File: src/rtl/lathe_cycle_seq.sv
// Lathe auto/manual cycle sequencer: spindle delay, timed run, batch count.
// A latched estop fault overrides every other input.
module lathe_cycle_seq #(
    parameter int DELAY_TICKS = 150_000_000,
    parameter int RUN_TICKS   = 50_000_000,
    parameter int TMR_W       = 28,
    parameter int CNT_W       = 8
) (
    input  logic             clk,
    input  logic             rst,
    input  logic             start,
    input  logic             stop,
    input  logic             estop,
    input  logic             auto_mode,
    input  logic             man_mode,
    input  logic             clr_count,
    input  logic [CNT_W-1:0] batch_size,
    output logic             control,
    output logic             busy,
    output logic [1:0]       state,
    output logic [CNT_W-1:0] cycle_count,
    output logic             batch_done,
    output logic             fault
);

    typedef enum logic [1:0] {
        IDLE  = 2'd0,
        DELAY = 2'd1,
        RUN   = 2'd2,
        DONE  = 2'd3
    } state_t;

    localparam logic [TMR_W-1:0] DELAY_LAST = TMR_W'(DELAY_TICKS - 1);
    localparam logic [TMR_W-1:0] RUN_LAST   = TMR_W'(RUN_TICKS - 1);
    localparam logic [CNT_W-1:0] CNT_MAX    = '1;

    state_t           cur, nxt;
    logic [TMR_W-1:0] timer, timer_nxt;
    logic [CNT_W-1:0] count, count_nxt;
    logic             fault_q, fault_nxt;
    logic             start_d;
    logic             inc;

    logic             start_rise, auto_ok, man_ok, batch_hit;
    logic [CNT_W:0]   count_inc;

    assign start_rise = start & ~start_d;
    assign auto_ok    = auto_mode & ~man_mode & ~fault_q;
    assign man_ok     = man_mode & ~auto_mode & ~fault_q;
    // one extra bit so a saturated count still compares as "reached"
    assign count_inc  = {1'b0, count} + (CNT_W+1)'(1);
    assign batch_hit  = (batch_size != '0) &&
                        (count_inc >= {1'b0, batch_size});

    always_ff @(posedge clk or posedge rst) begin
        if (rst) begin
            cur     <= IDLE;
            timer   <= '0;
            count   <= '0;
            fault_q <= 1'b0;
            start_d <= 1'b0;
        end else begin
            cur     <= nxt;
            timer   <= timer_nxt;
            count   <= count_nxt;
            fault_q <= fault_nxt;
            start_d <= start;
        end
    end

    always_comb begin
        nxt       = cur;
        timer_nxt = timer;
        fault_nxt = fault_q;
        inc       = 1'b0;
        if (estop) begin
            fault_nxt = 1'b1;
            nxt       = IDLE;
            timer_nxt = '0;
        end else begin
            if (clr_count) fault_nxt = 1'b0;
            if (cur == DONE) begin
                if (clr_count) nxt = IDLE;
            end else if (!auto_ok || stop) begin
                nxt       = IDLE;
                timer_nxt = '0;
            end else begin
                case (cur)
                    IDLE: begin
                        if (start_rise && !clr_count) begin
                            nxt       = DELAY;
                            timer_nxt = '0;
                        end
                    end
                    DELAY: begin
                        if (timer == DELAY_LAST) begin
                            nxt       = RUN;
                            timer_nxt = '0;
                        end else begin
                            timer_nxt = timer + TMR_W'(1);
                        end
                    end
                    RUN: begin
                        if (timer == RUN_LAST) begin
                            inc       = 1'b1;
                            timer_nxt = '0;
                            nxt       = batch_hit ? DONE : DELAY;
                        end else begin
                            timer_nxt = timer + TMR_W'(1);
                        end
                    end
                    default: ;
                endcase
            end
        end
    end

    always_comb begin
        count_nxt = count;
        if (clr_count)
            count_nxt = '0;
        else if (inc && count != CNT_MAX)
            count_nxt = count + CNT_W'(1);
    end

    assign control = ~estop & ~fault_q &
                     (auto_ok ? (cur == RUN) : (man_ok & start & ~stop));
    assign busy        = (cur == DELAY) || (cur == RUN);
    assign batch_done  = (cur == DONE);
    assign state       = cur;
    assign cycle_count = count;
    assign fault       = fault_q;

endmodule

File: config.mk
export PLATFORM = ihp-sg13g2
export DESIGN_NAME = lathe_cycle_seq
export DESIGN_NICKNAME = d
export VERILOG_FILES = /design/src/rtl/lathe_cycle_seq.sv
export SDC_FILE = /design/constraint.sdc
export NUM_CORES = 1
export LEC_CHECK = 0
export ABC_AREA = 1
export BUFFER_PORTS_ARGS = -buffer_cell sg13g2_buf_2
export CAP_MARGIN = 10
export CELL_PAD_IN_SITES_DETAIL_PLACEMENT = 1
export CELL_PAD_IN_SITES_GLOBAL_PLACEMENT = 1
export CORE_UTILIZATION = 45
export DETAILED_ROUTE_END_ITERATION = 10
export PLACE_DENSITY_LB_ADDON = 0.1
export SLEW_MARGIN = 5
export SYNTH_ARGS = -nofsm -noshare
export SYNTH_HDL_FRONTEND = slang
export SYNTH_SLANG_ARGS = --single-unit
File: constraint.sdc
create_clock -name clk -period 1.77 [get_ports clk]
set_input_delay 0.177 -clock clk [delete_from_list [all_inputs] [get_ports clk]]
set_output_delay 0.177 -clock clk [all_outputs]
set_load 0.03 [all_outputs]
---- Word level (Yosys, flattened, before mapping) ----
Cells that the tools add are included.
Widths: inputs -> output; s select.
storage, ports and cells
  register bits after elaboration ......... 40
  word-level logic and storage cells ...... 77
  output and inout port bits .............. 14
cells by class
  bitwise gates (word level) .............. 15
  magnitude comparators ................... 1
  multiplexer cells ....................... 26
  reductions and logical operators ........ 15
  equality and inequality tests ........... 12
  add/subtract/negate cells ............... 3
operators by type and width
  operator               count
  $mux 28                6
  $pmux 28 s3            1
  $add 28x1->28 const B  1
  $eq 28x26->1 const B   1
  $eq 28x28->1 const B   1
  $mux 2                 8
  $mux 8                 2
  $ne 5x5->1 const B     3
  $add 8x1->9 const B    1
  $and 1x1->1            9
  $ge 9x8->1             1
  $add 8x1->8 const B    1
  $mux 1                 8
  $ne 8x8->1 const B     1
  $reduce_bool 8->1      1
  $not 1->1              6
  $pmux 2 s3             1
  $reduce_bool 6->1      1
  $reduce_and 5->1       1
  $reduce_bool 5->1      1
  $eq 2x2->1 const B     2
  $ne 4x4->1 const B     1
  $reduce_bool 2->1      2
  $logic_and 1x1->1      3
  7 further kinds        9

---- Logic depth before layout (Yosys ltp) ----
Gate-level depths: netlist of the first run.
  depth in word-level cells ............... 11
  gate-level depth with buffers ........... 13
  gate-level depth less buffers ........... 12

---- Least setup slack after synthesis of the first run ----
Ideal clock, no wire load.
  kind .................................... flip-flop to flip-flop
  start point ............................. reg count[0], in the netlist cycle_count[0]
  end point ............................... reg count[0], in the netlist cycle_count[0]
  stages on the path, launching flop included .. 11
  setup slack ............................. 0.400 ns
  period minus slack after synthesis ...... 1.370 ns
  arrival time ............................ 1.250 ns
  data required time ...................... 1.651 ns
  buffers on the path ..................... 0
  setup time .............................. 0.119 ns
  cells stage by stage .................... dfrbpq_1 nand3_1 nor2_2 nand2_2 nor2_2 nand2_2 nor2_2 nor3_2 nor2_2 nor3_1 a21o_1
between the ends
  word-level cells in the longest chain between the ends .. 3
RTL lines
  what                                         line      RTL
  start, declared                              39        logic [CNT_W-1:0] count, count_nxt;
  start signal, assigned                       65        count <= count_nxt;
  $add 8x1->8 or $ne 8x8->1 (tied branches)    123, 122
  $mux 8 or $logic_and 1x1->1 (tied branches)  122       else if (inc && count != CNT_MAX)
  $mux 8 or $reduce_bool 2->1 (tied branches)  n/a
Parallel ways exist; a longest one is shown, timed or not. The select of a mux whose other input is x is not followed.
A chain may end at the register's enable or synchronous reset.

---- Final worst setup path of the first run ----
  start point ............................. reg count[0], in the netlist cycle_count[0]
  end point ............................... reg count[2], in the netlist cycle_count[2]
Same word-level chain as after synthesis.

==> flow_metrics.py, run 1 <==
metrics = {
    "sta": {
        "finalMaxSlewViolations": 0,
        "worst_slew_pin_slew_ps": 237,
        "grt_setup_unrepaired": "false",
        "finalWorstSetupSlack_ps": 189,
        "finalSetupViolCount": 0,
        "finalSetupTns_ps": 0,
        "drv_fanout": 0,
        "max_freq_mhz": 633,
        "whs_ps": 55.3,
        "finalCritPeriodShare_pct": 89.3,
        "slew_headroom_pct": 90.6,
        "hold_viol": 0,
        "fin_crit_ps": 1580,
        "fin_skew_ps": 6.42,
    },
    "synth": {
        "yosysTopAreaCell": "dfrbpq_1",
        "ys_seq_area_share_pct": 46.7,
        "avgSynthCellArea_um2": 13.7,
        "synth_nets": 321,
        "synth_area_um2": 4190,
        "synth-warning-count": 1,
        "syn-instance-count": 305,
        "synth.distinct_cells": 26,
        "synth_top_area_share_pct": 46.7,
        "ys_ff_latch": 40,
        "synthTopCellsByArea": "dfrbpq_1, nor2_1, nand2_1",
    },
    "critical_path": {
        "endpoint_kind": "register",
        "cp_max_fo": 8,
        "r2r_cells": 11,
        "r2r_end": "cycle_count[2]",
        "worstSetupPathType": "reg -> reg",
        "r2r-start": "cycle_count[0]",
        "regToRegSetupSlack_ps": 190,
        "worst_setup_path_start_kind": "register",
        "worstPathRequired_ps": 1890,
        "worst_ep_arrival_time_ps": 1700,
    },
    "place": {
        "place_congestion": 0.467,
        "place_inst": 342,
        "io_buffers": 29,
        "dp_hpwl_mm": 6.85,
        "pre_cts_ws_ps": 195,
    },
    "worst_hold_path": {
        "min_to": "start_d",
        "hold_depth": 1,
        "min_from": "start",
        "hold_class": "in -> reg",
    },
    "cts": {
        "path_clk_slew_ps": 50,
        "tritoncts": "built",
        "clockRootBuffer": "buf_4",
        "hold_buffers": 0,
        "insertion_delay_ps": 230,
        "cts.sinks": 40,
        "cts_setup_buffers": 0,
        "numCtsBuffers": 9,
        "cts-htree-levels": 3,
        "clock_path_buffers": 2,
        "cts_resized": 0,
    },
    "cells_and_area": {
        "nFillCells": 663,
        "area.growth.synth_to_final_pct": 10.8,
        "layout-drive-gt1-share_pct": 17.1,
        "final_util_pct": 51.2,
        "diodes": 0,
        "instances_no_fill": 351,
        "nets": 369,
    },
    "global_routing": {
        "grt_max_degree": 9,
        "gr-usage-all-layers_pct": 7.01,
        "antenna_found_initial": 0,
        "grt.overflow.total": 0,
        "grt_pass1_wl_mm": 13.8,
        "grt_pass1_vias": 2259,
    },
    "floorplan": {
        "die-width_um": 132,
        "io-pin-count": 30,
        "die_h_um": 132,
        "core_area_um2": 9070,
        "die-area_um2": 17300,
        "core.rowCount": 25,
        "start_util_pct": 46.2,
        "tapCellCount": 0,
    },
    "drt": {
        "wl_per_cell_um": 23.8,
        "ant_nets": 0,
        "vias": 2094,
        "wl_mm": 8.37,
        "first_iter_violations": 112,
        "drc_errors": 0,
        "via_per_inst": 5.97,
        "dr.pass1.iters": 4,
    },
    "power": {
        "p_per_area_nw_per_um2": 371,
        "ir_drop_mv": 4.79,
        "p_leak_nw": 256,
    },
    "job": {
        "drv_cap": 0,
    },
    "outcome": {
        "status": "complete, no violations",
    },
}
-- final cells by class --
cell class / instances / area, um^2 / area share [%]
Sequential cell: 40 / 1960 / 42.2
Multi-Input combinational cell: 216 / 1950 / 42.1
Timing Repair Buffer: 38 / 337 / 7.26
Inverter: 48 / 265 / 5.70
Clock buffer: 9 / 131 / 2.81
-- routing by layer --
metal	global-route usage [%]	vias to the layer above	wire, um
Metal4	0	0	106
Metal2	17.3	963	4350
Metal5	0	-	0
Metal1	-	1119	-
Metal3	11.5	12	3910
-- cell usage in the layout (no fill, tap or decap), types with 5 or more instances in the layout --
cell type / instances
nand3_1: 18
nand4_1: 8
dfrbpq_1: 40
buf_2: 30
nand2b_1: 5
inv_1: 46
nor2_1: 44
o21ai_1: 9
nor4_1: 5
a21o_1: 6
xnor2_1: 5
buf_1: 7
a21oi_1: 12
nand2_1: 41
nor3_1: 27
nor2_2: 9
buf_4: 10
and2_1: 6
-- worst max path at each step --
stage	start	to	slack [ps]
final	cycle_count[0]	cycle_count[2]	190
after global placement	cycle_count[0]	cycle_count[0]	210
after floorplan	cycle_count[0]	cycle_count[0]	400
after CTS	cycle_count[0]	cycle_count[2]	180
after detailed placement	cycle_count[0]	cycle_count[2]	200
after global routing	cycle_count[0]	cycle_count[2]	7
-- report_power, final --
group / internal [mW] / switching (mW)
clock: 0.186 / 0.208
combinational: 0.0349 / 0.0557
sequential: 1.23 / 0.00919
-- state kept, by name, indices dropped and copies added (netlist names) --
signal and cells:
cycle_count 8, state 2, timer 28, start_d 1, fault 1
-- cells by family (layout without fill, tap and decap cells) --
| kind of cell | after synthesis | count (layout) | synth area share (%) |
|---|---|---|---|
| AO/OA/AOI/OAI | 30 | 30 | 7.31 |
| buffers and inverters | 49 | 95 | 6.66 |
| AND/OR/NAND/NOR | 181 | 181 | 37.6 |
| flip-flops | 40 | 40 | 46.7 |
| XOR/XNOR | 5 | 5 | 1.73 |
-- critical path: stages, from the launching register on --
cell      delay [ps]
dfrbpq_1         250
nand3_1          250
nor2_2           120
nand2_2           80
nor2_2           100
nand2_2           70
nor2_2            90
nor3_2            80
nor2_2            80
buf_1            170
nor3_1            60
a21o_1           110
-- metrics by stage --
step | cell area, um^2 | power, mW
after floorplan | 4190 | 1.31
after global placement | 4520 | 1.35
after detailed placement | 4520 | 1.35
after CTS | 4650 | 1.74
after global routing | 4650 | 1.78
final | 4650 | 1.73
-- cells in the mapped netlist --
master	n
nor2_2	9
nor2b_2	3
and3_1	2
nor3_1	27
nand3b_1	2
a22oi_1	1
a21o_1	6
o21ai_1	9
and2_1	6
nand4_1	8
or2_1	1
xnor2_1	5
nand3_1	18
nor2_1	44
buf_4	1
nand2_2	4
a21oi_1	12
nand2b_1	5
nand2_1	41
a221oi_1	2
nor2b_1	4
nor4_1	5
nor3_2	2
inv_1	46
dfrbpq_1	40
inv_2	2
Power figures use the tool's default switching activity.
==> run 2: changes to the inputs <==
--- a/config.mk
+++ b/config.mk
@@ -13,6 +13,7 @@
 export CORE_UTILIZATION = 45
 export DETAILED_ROUTE_END_ITERATION = 10
 export PLACE_DENSITY_LB_ADDON = 0.1
+export REMOVE_ABC_BUFFERS = 1
 export SLEW_MARGIN = 5
 export SYNTH_ARGS = -nofsm -noshare
 export SYNTH_HDL_FRONTEND = slang
==> run 2 against run 1 <==
Register-to-register slack improved by 30 ps. Utilization grew 0.22 points. Clock power down 2%. Cell area rose by 0.43%. Fmax is 2.2% higher. Global-route usage is 0.22 points higher. Final cell count grew 1.1%. Sequential cell count did not move. Critical path type unchanged. Largest cell class unchanged. Highest routed layer unchanged.
==> flow_metrics.py, run 2 (synthesis gave the netlist of run 1 again) <==
metrics = {
    "cts": {
        "cts-htree-levels": 3,
        "clockRootBuffer": "buf_4",
        "cts.sinks": 40,
        "path_clk_slew_ps": 40,
        "insertion_delay_ps": 230,
        "clock_path_buffers": 2,
        "hold_buffers": 0,
        "numCtsBuffers": 9,
        "cts_setup_buffers": 0,
        "cts_resized": 0,
        "tritoncts": "built",
    },
    "drt": {
        "drc_errors": 0,
        "vias": 2098,
        "dr.pass1.iters": 4,
        "first_iter_violations": 93,
        "wl_mm": 8.46,
        "ant_nets": 0,
        "wl_per_cell_um": 23.8,
        "via_per_inst": 5.91,
    },
    "floorplan": {
        "start_util_pct": 46.2,
        "io-pin-count": 30,
        "die-width_um": 132,
        "core_area_um2": 9070,
        "tapCellCount": 0,
        "die_h_um": 132,
        "die-area_um2": 17300,
        "core.rowCount": 25,
    },
    "sta": {
        "fin_crit_ps": 1550,
        "finalSetupViolCount": 0,
        "finalSetupTns_ps": 0,
        "finalMaxSlewViolations": 0,
        "max_freq_mhz": 647,
        "grt_setup_unrepaired": "false",
        "finalCritPeriodShare_pct": 87.4,
        "fin_skew_ps": 6.89,
        "drv_fanout": 0,
        "worst_slew_pin_slew_ps": 250,
        "hold_viol": 0,
        "slew_headroom_pct": 90.0,
    },
    "worst_hold_path": {
        "hold_class": "in -> reg",
    },
    "power": {
        "ir_drop_mv": 2.36,
        "p_switching_uw": 264,
        "p_per_area_nw_per_um2": 368,
        "clock_power_share_pct": 22.5,
        "intPower_mw": 1.45,
        "p_leak_nw": 251,
        "p_comb_share_pct": 5.2,
        "switching_share_pct": 15.4,
        "pwr-share-seq_pct": 72.4,
    },
    "global_routing": {
        "grt_pass1_wl_mm": 14.2,
        "gr-usage-all-layers_pct": 7.23,
        "grt_pass1_vias": 2347,
        "antenna_found_initial": 0,
        "grt_max_degree": 9,
        "grt.overflow.total": 0,
    },
    "cells_and_area": {
        "layout-drive-gt1-share_pct": 16.3,
        "area.growth.synth_to_final_pct": 11.3,
        "layout_commonest_cell": "inv_1",
        "nFillCells": 677,
        "diodes": 0,
        "largest_reg_flops": 28,
        "nets": 373,
        "seqCellArea_um2": 1960,
        "largest_register": "timer",
        "final_cell_mix": "inv_1, nor2_1, nand2_1",
        "design_area_um2": 4670,
        "multi_input_area_um2": 1950,
    },
    "place": {
        "dp_hpwl_mm": 6.99,
        "place_congestion": 0.461,
        "io_buffers": 29,
        "placed_area_um2": 4540,
    },
    "critical_path": {
        "endpoint_kind": "register",
        "worstPathRequired_ps": 1880,
        "cp_max_fo": 8,
        "worst_ep_arrival_time_ps": 1660,
        "worst_setup_path_start_kind": "register",
        "worstSetupPathType": "reg -> reg",
    },
    "job": {
        "drv_cap": 0,
    },
    "outcome": {
        "status": "complete, no violations",
    },
}
[run 2: area by class of cell]
type	instances	area share (%)
clock buffer	9	2.80
sequential	40	42.0
multi-input combinational	216	41.9
inverter	48	5.68
timing repair buffer	42	7.66
[run 2: power groups by stage]
stage	sequential [mW]	combinational, mW	clock (mW)
after floorplan	1.26	0.0420	0
after global placement	1.26	0.0889	0
after detailed placement	1.26	0.0908	0
after CTS	1.24	0.0912	0.401
after global routing	1.24	0.0997	0.435
final	1.24	0.0891	0.386
[run 2: per-stage QoR]
step	worst slack (ps)	cells	power, mW	hold slack, ps	utilization (%)
global placement	252	346	1.35	294	50.0
detailed placement	204	346	1.35	295	50.0
global route	34.5	355	1.78	30.4	51.4
floorplan	400	304	1.31	209	-
CTS	198	355	1.73	46.4	51.4
finish	224	355	1.72	60.2	51.4
[run 2: critical path, cell delays in order (launching register included)]
cell,delay [ps]
dfrbpq_1,260
nand3_1,230
nor2_2,120
nand2_2,80
nor2_2,90
nand2_2,70
nor2_2,90
nor3_2,80
nor2_2,70
buf_1,160
nor3_1,60
a21o_1,110
[run 2: path summary, 6_finish.rpt]
check	start	end	slack [ps]	cells past startpoint
min in group asynchronous	rst	timer[15]	250	2
worst min-delay path	start	start_d	60	1
worst max register to register	cycle_count[0]	cycle_count[0]	220	11
worst min register to register	timer[1]	timer[1]	300	2
max in group asynchronous	rst	cycle_count[5]	980	4
worst max-delay path	cycle_count[0]	cycle_count[0]	220	11
[run 2: metal layers]
| metal | share of wire, % | wire length [um] | vias to the layer above | track usage, % |
|---|---|---|---|---|
| Metal4 | 0.77 | 65 | 0 | 0 |
| Metal2 | 53 | 4470 | 957 | 17.5 |
| Metal5 | 0 | 0 | - | 0 |
| Metal1 | - | - | 1127 | - |
| Metal3 | 46 | 3920 | 14 | 12.1 |
==> run 3: changes to the inputs <==
--- a/config.mk
+++ b/config.mk
@@ -8,11 +8,9 @@
 export ABC_AREA = 1
 export BUFFER_PORTS_ARGS = -buffer_cell sg13g2_buf_2
 export CAP_MARGIN = 10
-export CELL_PAD_IN_SITES_DETAIL_PLACEMENT = 1
-export CELL_PAD_IN_SITES_GLOBAL_PLACEMENT = 1
-export CORE_UTILIZATION = 45
+export CORE_UTILIZATION = 55
 export DETAILED_ROUTE_END_ITERATION = 10
-export PLACE_DENSITY_LB_ADDON = 0.1
+export PLACE_DENSITY = 0.78
 export REMOVE_ABC_BUFFERS = 1
 export SLEW_MARGIN = 5
 export SYNTH_ARGS = -nofsm -noshare
==> run 3 against run 2 <==
Count of clock-buffer cells in the layout unchanged. Wire length decreased by 12%. Via count grew 1.0%. Combinational power shrank 1%. Total power down 0.24%. Register-to-register slack better by 70 ps.
==> flow_metrics.py, run 3 (synthesis gave the netlist of run 1 again) <==
metrics = {
    "outcome": {
        "status": "complete, no violations",
    },
    "cts": {
        "path_clk_slew_ps": 50,
        "insertion_delay_ps": 230,
        "clock_path_buffers": 2,
        "cts-htree-levels": 3,
        "cts.sinks": 40,
        "hold_buffers": 0,
        "tritoncts": "built",
        "numCtsBuffers": 9,
        "cts_resized": 0,
        "cts_setup_buffers": 0,
        "clockRootBuffer": "buf_4",
    },
    "power": {
        "clock_power_share_pct": 22.4,
        "switching_share_pct": 15.2,
        "ir_drop_mv": 4.58,
        "intPower_mw": 1.45,
        "p_per_area_nw_per_um2": 369,
        "p_leak_nw": 176,
        "p_comb_share_pct": 5.1,
        "pwr-share-seq_pct": 72.4,
        "p_switching_uw": 260,
    },
    "global_routing": {
        "antenna_found_initial": 0,
        "grt.overflow.total": 0,
        "gr-usage-all-layers_pct": 7.58,
        "grt_pass1_vias": 2121,
        "grt_max_degree": 9,
        "grt_pass1_wl_mm": 12.5,
    },
    "drt": {
        "dr.pass1.iters": 7,
        "via_per_inst": 6.02,
        "wl_mm": 7.41,
        "drc_errors": 0,
        "first_iter_violations": 96,
        "ant_nets": 0,
        "wl_per_cell_um": 21.0,
        "vias": 2119,
    },
    "floorplan": {
        "die-width_um": 122,
        "core.rowCount": 22,
        "io-pin-count": 30,
        "core_area_um2": 7220,
        "start_util_pct": 58.0,
        "die_h_um": 122,
        "die-area_um2": 15000,
        "tapCellCount": 0,
    },
    "cells_and_area": {
        "instances_no_fill": 352,
        "layout_commonest_cell": "inv_1",
        "nFillCells": 394,
        "layout-drive-gt1-share_pct": 16.5,
        "largest_register": "timer",
        "diodes": 0,
        "largest_reg_flops": 28,
        "area.growth.synth_to_final_pct": 10.8,
        "final_cell_mix": "inv_1, nor2_1, nand2_1",
        "nets": 370,
    },
    "critical_path": {
        "cp_max_fo": 8,
        "endpoint_kind": "register",
        "worstPathRequired_ps": 1880,
        "worst_setup_path_start_kind": "register",
        "worst_ep_arrival_time_ps": 1590,
        "worstSetupPathType": "reg -> reg",
    },
    "sta": {
        "finalSetupViolCount": 0,
        "finalCritPeriodShare_pct": 83.4,
        "finalSetupTns_ps": 0,
        "max_freq_mhz": 677,
        "grt_setup_unrepaired": "false",
        "whs_ps": 48.3,
        "fin_crit_ps": 1480,
        "worst_slew_pin_slew_ps": 229,
        "fin_skew_ps": 9.78,
        "slew_headroom_pct": 90.8,
        "drv_fanout": 0,
        "finalMaxSlewViolations": 0,
        "hold_viol": 0,
    },
    "place": {
        "place_congestion": 0.509,
        "io_buffers": 29,
        "dp_hpwl_mm": 5.95,
        "place_inst": 343,
    },
    "worst_hold_path": {
        "hold_class": "in -> reg",
    },
    "job": {
        "drv_cap": 0,
    },
}
## run 3: worst paths after layout
path / startpoint / end / slack [ps] / cells past startpoint
worst max-delay path: cycle_count[0] / cycle_count[6] / 290 / 11
worst min-delay path: start / start_d / 50 / 1
worst max register to register: cycle_count[0] / cycle_count[6] / 290 / 11
worst min register to register: timer[6] / timer[6] / 320 / 2
max in group asynchronous: rst / timer[22] / 1030 / 4
min in group asynchronous: rst / timer[25] / 300 / 2
## run 3: final cells by class
type                    count  area, um^2  share of cell area, %
clock buffers               9         131                   2.81
inverters                  48         265                   5.70
multi-input cells         216        1950                   42.1
flip-flops and latches     40        1960                   42.2
repair buffers             39         336                   7.23
## run 3: worst max-delay path: stages (launching register included)
cell and delay, ps:
dfrbpq_1 250, nand3_1 210, nor2_2 120, nand2_2 80
nor2_2 90, nand2_2 70, nor2_2 80, nor3_2 80
nor2_2 70, buf_1 150, nor3_1 60, a21o_1 110
## run 3: through the flow
stage / instance area [um^2] / worst slack, ps / total power [mW] / utilization, %
floorplan: 4180 / 400 / 1.31 / -
global placement: 4510 / 314 / 1.34 / 62.5
detailed placement: 4510 / 278 / 1.34 / 62.5
CTS: 4640 / 290 / 1.72 / 64.3
global route: 4640 / 126 / 1.77 / 64.3
finish: 4640 / 293 / 1.71 / 64.3
## run 3: per-layer routing
metal   track usage (%)  wire [um]
Metal3             11.6       3150
Metal4            0.160        138
Metal2             19.5       4110
Metal5                0         11
## run 3: power by group through the flow
stage	logic (mW)	clock network, mW	registers (mW)
after global placement	0.0872	0	1.26
after floorplan	0.0420	0	1.26
after detailed placement	0.0889	0	1.26
after CTS	0.0891	0.394	1.24
final	0.0878	0.384	1.24
after global routing	0.0985	0.430	1.24
